===== src/rtl/btn_deb_counter.sv =====
// Debounced push-button up/down/load counter feeding the two-digit hex display.
// Latency: raw press to count update is DEB_CYCLES+3 clocks; there is no backpressure.
module btn_deb_counter #(
  parameter int DEB_CYCLES = 1000000,
  parameter int SIM_FAST   = 0
) (
  input  logic       clk,
  input  logic       rst,
  input  logic       btn_inc,
  input  logic       btn_dec,
  input  logic       btn_load,
  input  logic [7:0] sw,
  output logic [7:0] count,
  output logic       changed
);

  // SIM_FAST is reserved and folds to zero here.
  localparam logic [23:0] DEB_LAST = 24'(DEB_CYCLES - 1 + 0 * SIM_FAST);

  localparam int INC  = 0;
  localparam int DEC  = 1;
  localparam int LOAD = 2;

  logic [2:0]  raw;
  logic [2:0]  sync1;
  logic [2:0]  sync2;
  logic [2:0]  deb;
  logic [2:0]  deb_prev;
  logic [23:0] dc [3];
  logic [2:0]  pulse;
  logic [7:0]  count_nxt;

  assign raw   = {btn_load, btn_dec, btn_inc};
  assign pulse = deb & ~deb_prev;

  always_ff @(posedge clk) begin
    if (rst) begin
      sync1    <= '0;
      sync2    <= '0;
      deb      <= '0;
      deb_prev <= '0;
      for (int i = 0; i < 3; i++) dc[i] <= '0;
    end else begin
      sync1    <= raw;
      sync2    <= sync1;
      deb_prev <= deb;
      // A level must hold for DEB_CYCLES consecutive cycles; any glitch restarts it.
      for (int i = 0; i < 3; i++) begin
        if (sync2[i] == deb[i]) begin
          dc[i] <= '0;
        end else if (dc[i] == DEB_LAST) begin
          deb[i] <= sync2[i];
          dc[i]  <= '0;
        end else begin
          dc[i] <= dc[i] + 24'd1;
        end
      end
    end
  end

  always_comb begin
    count_nxt = count;
    if (pulse[LOAD]) begin
      count_nxt = sw;
    end else if (pulse[INC] && !pulse[DEC]) begin
      count_nxt = count + 8'd1;
    end else if (pulse[DEC] && !pulse[INC]) begin
      count_nxt = count - 8'd1;
    end
  end

  // Loading an equal value leaves changed low.
  always_ff @(posedge clk) begin
    if (rst) begin
      count   <= 8'h00;
      changed <= 1'b0;
    end else begin
      count   <= count_nxt;
      changed <= (count_nxt != count);
    end
  end

endmodule


===== config.mk =====
export PLATFORM = asap7
export DESIGN_NAME = btn_deb_counter
export DESIGN_NICKNAME = d
export VERILOG_FILES = /design/src/rtl/btn_deb_counter.sv
export SDC_FILE = /design/constraint.sdc
export NUM_CORES = 1
export LEC_CHECK = 0
export BUFFER_PORTS_ARGS = -buffer_cell BUFx2_ASAP7_75t_R
export CAP_MARGIN = 10
export CORE_MARGIN = 1.2
export CORE_UTILIZATION = 45
export CORNER = WC
export CTS_CLUSTER_DIAMETER = 5
export DETAILED_ROUTE_END_ITERATION = 12
export HOLD_SLACK_MARGIN = 8.0
export PLACE_DENSITY = 0.76
export SYNTH_ARGS = -nofsm -noshare
export SYNTH_HDL_FRONTEND = slang
export SYNTH_SLANG_ARGS = --single-unit
export TNS_END_PERCENT = 50

===== constraint.sdc =====
# times in ps, capacitances in fF
create_clock -name clk -period 695 [get_ports clk]
set_clock_uncertainty 20 [all_clocks]
set_input_delay 139 -clock clk [delete_from_list [all_inputs] [get_ports clk]]
set_output_delay 139 -clock clk [all_outputs]
set_load 2 [all_outputs]

# Word-level counts from Yosys, hierarchy flattened
# Memories as Yosys holds them, arrays and structs flattened.
# Index checks and enable logic that the tools add are counted.
# op_classes
mux,47
addsub,5
bitwise,14
n_eq_ne,7
n_reduce_logical,7
# op_table
operator,n
$mux W24,9
$add A24 B1 Y24 const B,3
$eq A24 B20 Y1 const B,3
$mux W1,35
$mux W8,3
$or A1 B1 Y1,9
$add A8 B1 Y8 const B,1
$ne A8 B8 Y1,1
$sub A8 B1 Y8 const B,1
$reduce_and A2 Y1,3
$and A3 B3 Y3,1
$eq A1 B1 Y1,3
$not A1 Y1,3
$not A3 Y3,1
$logic_and A1 B1 Y1,2
$logic_not A1 Y1,2
# word_totals
ram_bits,72
input_bits,13
register_bits,21
mem_count,1
# memory_table
memory,words,width,read_ports,rd_clocked_by_memory_dff,wr,line_no,text
dc,3,24,3,0,3,29,logic [23:0] dc [3];

# Depth between registers and ports, before layout
# Gate-level depths: netlist of run 1.
# logic_depth
depth_word,8
depth_mapped,8
ltp_nobuf,6

# Worst setup path before layout of run 1
# No wires, ideal clock.
# synth_timing
path_kind,reg2reg
start,mem dc[1][0]
end,mem dc[1][23]
synth_period_minus_slack_ps,588.2
setup_slack_ps,106.8
required_ps,647.4
path_stages_with_launch,8
arrival_ps,540.6
cell_sequence,DFFHQNx1 OR5x1 OR3x1 OR5x1 BUFx3 OR5x1 XOR2x2 AND2x4
# synth_lines
item,line_no
"start, declared",29

==> reports/metrics.yaml, run 1 <==
detailed_routing:
  antenna_left: 0
  vias: 3678
  viasPerCell: 6.65
  wl_m4_um: 48
  drt_first_pass_iters: 2
  drt-total-wl_um: 848
  wl_m2_um: 369
  wl_m3_um: 409
  routedWlPerCell_um: 1.53
  drt_iter0_drc: 121
  drc: 0
synth:
  synth_xor_area_share_pct: 8.33
  synth_nets: 468
  syn_area_um2: 61.6
  synth_seq_cells: 93
  synth-adder-area-share_pct: 0
  syn_inst: 455
  synth_comb_area_leader: "simple AND/OR/NAND/NOR gates"
  avgSynthCellArea_um2: 0.135
  yosysSeqAreaShare_pct: 44.0
  yosys_warnings: 1
  synth_compound_area_share_pct: 7.03
  yosysUniqueCellTypes: 26
  synth_simple_gate_area_share_pct: 35.9
clock_tree:
  max-clock-path-buffers: 2
  postCtsSetupRepairBufs: 0
  cts_resized: 0
  clock-root-buffer: "BUFx4"
  cts_tree: "done"
  cts-htree-levels: 3
  cts_hold_buf: 0
  clock_latency_ps: 93
  clock_sinks: 93
  clk_pin_slew_ps: 40
  numCtsBuffers: 9
power:
  p_sw_mw: 0.0422
  p_leak_nw: 843
  ir_worst_vdd_uv: 1080
  internal_power_mw: 0.162
  pwr-share-comb_pct: 2.3
  p_seq_share_pct: 60.9
  switching_share_pct: 20.6
  pwr-share-clk_pct: 36.8
  p_per_area_nw_per_um2: 3120
layout:
  drive_gt1_share_pct: 29.4
  area_growth_pct: 6.72
  nNetsFinal: 477
  multi_input_area_um2: 31.6
  final_core_util_pct: 50.0
  nFillCells: 625
  antenna_cells: 0
  seq_area_um2: 27.1
worst_hold_path:
  worstHoldPathType: "in -> reg"
sta:
  min_period_ps: 607
  finalSetupTns_ps: 0
  fin_ws_ps: 88.1
  rsz0062_at_grt: "false"
  setup_violations: 0
  maxSlewViolCount: 0
  tightest_slew_ps: 240
  fmax_mhz: 1650
  finalCritPeriodShare_pct: 87.3
  max-slew-margin-rel_pct: 25.1
  worst_hold_slack_ps: 49.2
  hold_viol: 0
setup_path:
  crit_fanout: 8
  setup.worst_path.start_class: "flop"
  cp.arrival_ps: 662
  end_kind: "flop"
  cp.required_ps: 750
  crit_type: "reg -> reg"
floorplan:
  start_util_pct: 46.8
  dieWidth_um: 14.1
  die_area_um2: 199
  ios: 22
  coreArea_um2: 132
  dieHeight_um: 14.1
  rows: 42
global_routing:
  grt_pass1_vias: 3577
  grt_pass1_wl_mm: 1.47
  grt_overflow_total: 0
  groute.usage.overall_pct: 5.40
  grt_start_max_net_pins: 24
placement:
  post-place-ws_ps: 87.3
  gp_congestion: 0.524
  hpwlAfterDp_um: 604
  portBuffers: 21
run:
  cap_violations: 0
outcome:
  outcome: "complete, no violations"
-- layout by cell type, fill, tap and decap left out, types with 14 or more instances in the layout --
cell	count
DFFHQNx1	93
AND3x1	61
NAND2x1	50
OR3x1	33
OR2x2	30
INVx1	27
BUFx2	23
AND2x2	22
XNOR2x2	18
XOR2x2	14
-- through the flow --
step	total power, mW	cells	area, µm²
floorplan	0.134	455	61.6
global placement	0.135	537	63.9
detailed placement	0.135	537	63.9
finish	0.205	553	65.8
global route	0.210	553	65.8
CTS	0.206	553	65.8
-- sequential cells by signal, summed over array words and instances, names as in the netlist --
name / cells
dc: 72
count: 8
deb: 3
deb_prev: 3
sync1: 3
sync2: 3
changed: 1
-- routing by layer --
layer / GRT usage (%) / share of wire, % / vias to the layer above
M5: 1.81 / 2.5 / 0
M2: 12.4 / 44 / 1946
M7: 0 / 0 / -
M1: - / - / 1576
M6: 0 / 0 / 0
M3: 10.7 / 48 / 132
M4: 1.41 / 5.7 / 24
-- area by class of cell --
type,count,share of cell area [%]
multi-input cells,311,48.0
flip-flops and latches,93,41.2
well taps,84,3.72
clock buffers,15,2.66
repair buffers,22,2.44
inverters,27,1.80
clock inverters,1,0.155
-- cells by family after synthesis --
| kind of cell | Yosys count |
|---|---|
| xor gates and xnor gates | 32 |
| buffers and inverters | 51 |
| AOI/OAI and AO/OA | 37 |
| and+or+nand+nor | 242 |
| DFF | 93 |
-- cell usage after synthesis --
library cell | instances | area [µm²]
AND2x2 | 22 | 1.92
AND2x4 | 1 | 0.146
AND3x1 | 61 | 5.34
AND4x1 | 5 | 0.510
AND5x1 | 7 | 0.816
AO21x1 | 5 | 0.437
AO22x1 | 1 | 0.131
AO32x1 | 4 | 0.467
AOI211x1 | 1 | 0.175
BUFx2 | 23 | 1.68
BUFx3 | 1 | 0.0875
DFFHQNx1 | 93 | 27.1
INVx1 | 27 | 1.18
NAND2x1 | 50 | 4.37
NOR2x1 | 9 | 0.787
NOR3x1 | 2 | 0.321
OA211x2 | 13 | 1.52
OA21x2 | 1 | 0.102
OA31x2 | 1 | 0.219
OAI21x1 | 11 | 1.28
OR2x2 | 30 | 2.62
OR3x1 | 33 | 2.89
OR4x1 | 13 | 1.33
OR5x1 | 9 | 1.05
XNOR2x2 | 18 | 2.89
XOR2x2 | 14 | 2.25
-- path summary, 6_finish.rpt --
kind	endpoint	start	cells after the start	slack [ps]
worst min-delay path	sync1[1]	btn_dec	2	49
worst max-delay path	dc[1][23]	dc[1][0]	6	88
worst max register to register	dc[1][23]	dc[1][0]	6	88
worst min register to register	sync2[1]	sync1[1]	1	50
-- power by group through the flow --
stage          registers (mW)  logic (mW)  clock network (mW)
2_1_floorplan           0.130     0.00365                   0
3_3_place_gp            0.130     0.00477                   0
3_5_place_dp            0.130     0.00483                   0
4_1_cts                 0.125     0.00484              0.0766
5_1_grt                 0.125     0.00505              0.0797
6_report                0.125     0.00479              0.0754
-- critical path: stages, from the launching register on --
cell and delay, ps:
DFFHQNx1 108, OR5x1 106, OR3x1 75, OR5x1 109, OR5x1 89, XOR2x2 56, AND2x4 26
Power figures use the tool's default switching activity.
==> run 2: changes to the inputs <==
--- a/config.mk
+++ b/config.mk
@@ -7,7 +7,6 @@
 export LEC_CHECK = 0
 export BUFFER_PORTS_ARGS = -buffer_cell BUFx2_ASAP7_75t_R
 export CAP_MARGIN = 10
-export CORE_MARGIN = 1.2
 export CORE_UTILIZATION = 45
 export CORNER = WC
 export CTS_CLUSTER_DIAMETER = 5
==> run 2 against run 1 <==
Net effect:
- total power grew 12%
- non-clock buffer count grew 1
- count of clock-buffer cells in the layout fell by 1
- design area grew 1.4%
- flip-flop and latch count unchanged
- global-route usage up 0.48 points
- core utilization shrank 0.70 points
==> reports/metrics.yaml, run 2 (synthesized netlist as in run 1, its figures left out) <==
outcome:
  outcome: "complete, no violations"
placement:
  placed_cell_area_um2: 64.0
  gp_congestion: 0.525
  portBuffers: 21
  hpwlAfterDp_um: 606
  dp.cells: 540
sta:
  tightest_slew_ps: 241
  finalCritPeriodShare_pct: 88.1
  finalSetupTns_ps: 0
  setup_violations: 0
  max-slew-margin-rel_pct: 24.8
  rsz0062_at_grt: "false"
  min_period_ps: 612
  maxSlewViolCount: 0
  hold_viol: 0
  fmax_mhz: 1630
setup_path:
  crit_type: "reg -> reg"
  cp.arrival_ps: 669
  end_kind: "flop"
  cp.required_ps: 752
  setup.worst_path.start_class: "flop"
  crit_fanout: 8
power:
  ir_worst_vdd_uv: 1620
  p_per_area_nw_per_um2: 3450
  internal_power_mw: 0.185
  p_seq_share_pct: 54.2
  pwr-share-comb_pct: 2.1
  p_sw_mw: 0.0442
  switching_share_pct: 19.2
  pwr-share-clk_pct: 43.7
  p_leak_nw: 864
global_routing:
  grt_pass1_wl_mm: 1.51
  grt_pass1_vias: 3653
  grt_overflow_total: 0
  grt_start_max_net_pins: 24
  groute.usage.overall_pct: 5.88
detailed_routing:
  viasPerCell: 6.74
  antenna_left: 0
  drt_first_pass_iters: 3
  drc: 0
  routedWlPerCell_um: 1.54
  vias: 3747
  drt_iter0_drc: 82
  drt-total-wl_um: 859
clock_tree:
  cts_hold_buf: 0
  cts-htree-levels: 3
  max-clock-path-buffers: 2
  clock_sinks: 93
  postCtsSetupRepairBufs: 0
  clock-root-buffer: "BUFx4"
  cts_resized: 0
  clock_latency_ps: 97
  clk_pin_slew_ps: 44
  numCtsBuffers: 9
  cts_tree: "done"
layout:
  top_regs: "dc: 72 flops, count: 8 flops"
  final_core_util_pct: 49.3
  final_common_cell: "DFFHQNx1"
  antenna_cells: 0
  fin_cells: 556
  seq_area_um2: 27.1
  finalInstanceArea_um2: 66.7
  largest_register: "dc"
  nFillCells: 641
  drive_gt1_share_pct: 29.6
  nNetsFinal: 478
  largest_reg_flops: 72
  area_growth_pct: 8.23
  mostFrequentLayoutCells: "DFFHQNx1 (93), AND3x1 (61), NAND2x1 (50)"
  multi_input_area_um2: 31.6
floorplan:
  ios: 22
  die_area_um2: 188
  rows: 43
  start_util_pct: 45.5
  dieWidth_um: 13.7
  dieHeight_um: 13.7
  coreArea_um2: 135
run:
  cap_violations: 0
worst_hold_path:
  worstHoldPathType: "in -> reg"
run 2: changes by cell type in the layout (fill, tap and decap cells not counted), sizes merged:
| cell | delta |
|---|---|
| INV | +1 |
run 2: final cells by class:
type,count,share of cell area (%)
multi-input combinational,311,47.3
sequential,93,40.7
clock buffer,14,3.76
tap,86,3.76
timing repair buffer,23,2.51
inverter,27,1.77
clock inverter,2,0.219
run 2: stage by stage:
step,setup slack (ps),hold WS [ps],total power [mW]
6_report,82.9,44.4,0.230
5_1_grt,67.3,35.9,0.236
4_1_cts,83.2,41.8,0.232
3_5_place_dp,86.3,53.6,0.135
3_3_place_gp,95.1,51.9,0.135
2_1_floorplan,107,51.7,0.134
run 2: worst max-delay path: stages, from the launching register on:
cell      delay [ps]
DFFHQNx1         109
OR5x1            106
OR3x1             75
OR5x1            110
OR5x1             89
XOR2x2            57
AND2x4            26
run 2: path summary, 6_finish.rpt:
check                 from   endpoint  slack (ps)  cells past startpoint
setup / recovery  dc[1][0]  dc[1][23]          83                      6
hold / removal    btn_load   sync1[2]          44                      2
setup reg to reg  dc[1][0]  dc[1][23]          83                      6
hold reg to reg   sync1[2]   sync2[2]          49                      1
run 2: per-layer routing:
metal	global-route usage, %	vias up	routed length [µm]
M1	-	1578	-
M2	12.3	2019	357
M3	12.1	122	433
M4	2.52	28	49
M5	1.67	0	18
M6	0	0	0
M7	0	-	0
run 2: power by group through the flow:
| stage | registers (mW) | logic, mW | clock network, mW |
|---|---|---|---|
| final | 0.125 | 0.00486 | 0.101 |
| after global routing | 0.125 | 0.00510 | 0.106 |
| after CTS | 0.125 | 0.00490 | 0.102 |
| after detailed placement | 0.130 | 0.00488 | 0 |
| after global placement | 0.130 | 0.00486 | 0 |
| after floorplan | 0.130 | 0.00365 | 0 |
==> run 3: changes to the inputs <==
--- a/config.mk
+++ b/config.mk
@@ -7,12 +7,12 @@
 export LEC_CHECK = 0
 export BUFFER_PORTS_ARGS = -buffer_cell BUFx2_ASAP7_75t_R
 export CAP_MARGIN = 10
-export CORE_UTILIZATION = 45
+export CORE_UTILIZATION = 50
 export CORNER = WC
 export CTS_CLUSTER_DIAMETER = 5
 export DETAILED_ROUTE_END_ITERATION = 12
 export HOLD_SLACK_MARGIN = 8.0
-export PLACE_DENSITY = 0.76
+export PLACE_DENSITY = 0.81
 export SYNTH_ARGS = -nofsm -noshare
 export SYNTH_HDL_FRONTEND = slang
 export SYNTH_SLANG_ARGS = --single-unit
==> constraint.sdc (replaced) <==
# times in ps, capacitances in fF
create_clock -name clk -period 695 [get_ports clk]
set_clock_uncertainty 20 [all_clocks]
set_input_delay 104.25 -clock clk [delete_from_list [all_inputs] [get_ports clk]]
set_output_delay 104.25 -clock clk [all_outputs]
set_load 2 [all_outputs]
==> run 3 against run 2 <==
Net effect:
- total power down 10%
- flip-flop and latch count unchanged
- maximum frequency down 0.67%
- sequential power about the same
- sequential share of layout area up 0.44 points
- wire length increased by 1.4%
- non-clock buffer count rose by 3
- first-iteration DRC count down 11%
- global-route usage increased by 0.75 points
- count of clock-buffer cells in the layout fell by 1
==> reports/metrics.yaml, run 3 (synthesized netlist as in run 1, its figures left out) <==
layout:
  area_growth_pct: 7.07
  final_common_cell: "DFFHQNx1"
  seq_area_um2: 27.1
  final_core_util_pct: 55.2
  mostFrequentLayoutCells: "DFFHQNx1 (93), AND3x1 (61), NAND2x1 (50)"
  drive_gt1_share_pct: 30.0
  largest_reg_flops: 72
  top_regs: "dc: 72 flops, count: 8 flops"
  antenna_cells: 0
  fin_cells: 553
  multi_input_area_um2: 31.6
  finalInstanceArea_um2: 66.0
  nNetsFinal: 481
  largest_register: "dc"
  nFillCells: 553
placement:
  portBuffers: 21
  placed_cell_area_um2: 63.9
  dp.cells: 534
  gp_congestion: 0.498
  hpwlAfterDp_um: 618
  post-place-ws_ps: 85.1
floorplan:
  rows: 40
  ios: 22
  die_area_um2: 172
  dieHeight_um: 13.1
  dieWidth_um: 13.1
  start_util_pct: 51.5
  coreArea_um2: 120
clock_tree:
  clock_sinks: 93
  cts_tree: "done"
  clk_pin_slew_ps: 41
  max-clock-path-buffers: 2
  cts_resized: 0
  postCtsSetupRepairBufs: 0
  clock_latency_ps: 95
  cts-htree-levels: 3
  clock-root-buffer: "BUFx4"
  numCtsBuffers: 9
global_routing:
  grt_overflow_total: 0
  grt_pass1_wl_mm: 1.52
  grt_pass1_vias: 3609
  grt_start_max_net_pins: 24
  groute.usage.overall_pct: 6.63
sta:
  worst_hold_slack_ps: 27.2
  fin_ws_ps: 78.7
  fmax_mhz: 1620
  hold_viol: 0
  finalCritPeriodShare_pct: 88.7
  rsz0062_at_grt: "false"
  maxSlewViolCount: 0
  tightest_slew_ps: 240
  max-slew-margin-rel_pct: 24.9
  min_period_ps: 616
  finalSetupTns_ps: 0
  setup_violations: 0
detailed_routing:
  routedWlPerCell_um: 1.58
  drt_first_pass_iters: 4
  drt_iter0_drc: 73
  vias: 3781
  wl_m2_um: 352
  viasPerCell: 6.84
  antenna_left: 0
  wl_m4_um: 60
  wl_m3_um: 440
  drt-total-wl_um: 871
  drc: 0
worst_hold_path:
  worstHoldPathType: "in -> reg"
setup_path:
  cp.required_ps: 751
  end_kind: "flop"
  crit_type: "reg -> reg"
  crit_fanout: 8
  cp.arrival_ps: 672
  setup.worst_path.start_class: "flop"
power:
  p_per_area_nw_per_um2: 3140
  p_total_mw: 0.207
  p_leak_nw: 850
  ir_worst_vdd_uv: 1520
outcome:
  outcome: "complete, no violations"
run:
  cap_violations: 0
run 3: cell types whose count changed in the layout (fill, tap and decap cells not counted):
cell / before / now
INVx3: 2 / 1
INVx5: 0 / 1
BUFx10: 1 / 3
BUFx24: 3 / 0
BUFx2: 24 / 27
INVx6: 0 / 1
run 3: timing repair:
item / 4_1_cts / 5_1_grt
hold buffers: 0 / 3
hold endpoints to repair: 0 / 3
setup endpoints to repair: 0 / 0
run 3: layout make-up:
cell class,instances,share of cell area (%)
clock buffers,13,2.43
repair buffers,26,2.87
inverters,27,1.79
multi-input cells,311,47.8
flip-flops and latches,93,41.1
clock inverters,3,0.442
well taps,80,3.54
run 3: final timing paths:
| check | start | to | slack [ps] | cells after the start |
|---|---|---|---|---|
| worst max-delay path | dc[1][0] | dc[1][23] | 79 | 6 |
| worst max register to register | dc[1][0] | dc[1][23] | 79 | 6 |
| worst min register to register | sync1[2] | sync2[2] | 49 | 1 |
| worst min-delay path | rst | sync2[1] | 27 | 2 |
run 3: layer usage:
metal  vias up  share of wire (%)  track usage, %
M1        1584                  -               -
M2        2031                 40            15.0
M3         148                 51            13.0
M4          18                6.9            2.42
M5           0                2.1            2.15
M6           0                  0               0
M7           -                  0               0
run 3: critical path, cell delays in order (launching register included):
cell,delay [ps]
DFFHQNx1,111
OR5x1,107
OR3x1,75
OR5x1,110
OR5x1,90
XOR2x2,57
AND2x4,26
run 3: power breakdown:
group          leakage (nW)  switching, mW  internal [mW]
Combinational           582        0.00215        0.00234
Sequential              235       0.000391          0.124
Clock                  33.5         0.0415         0.0356
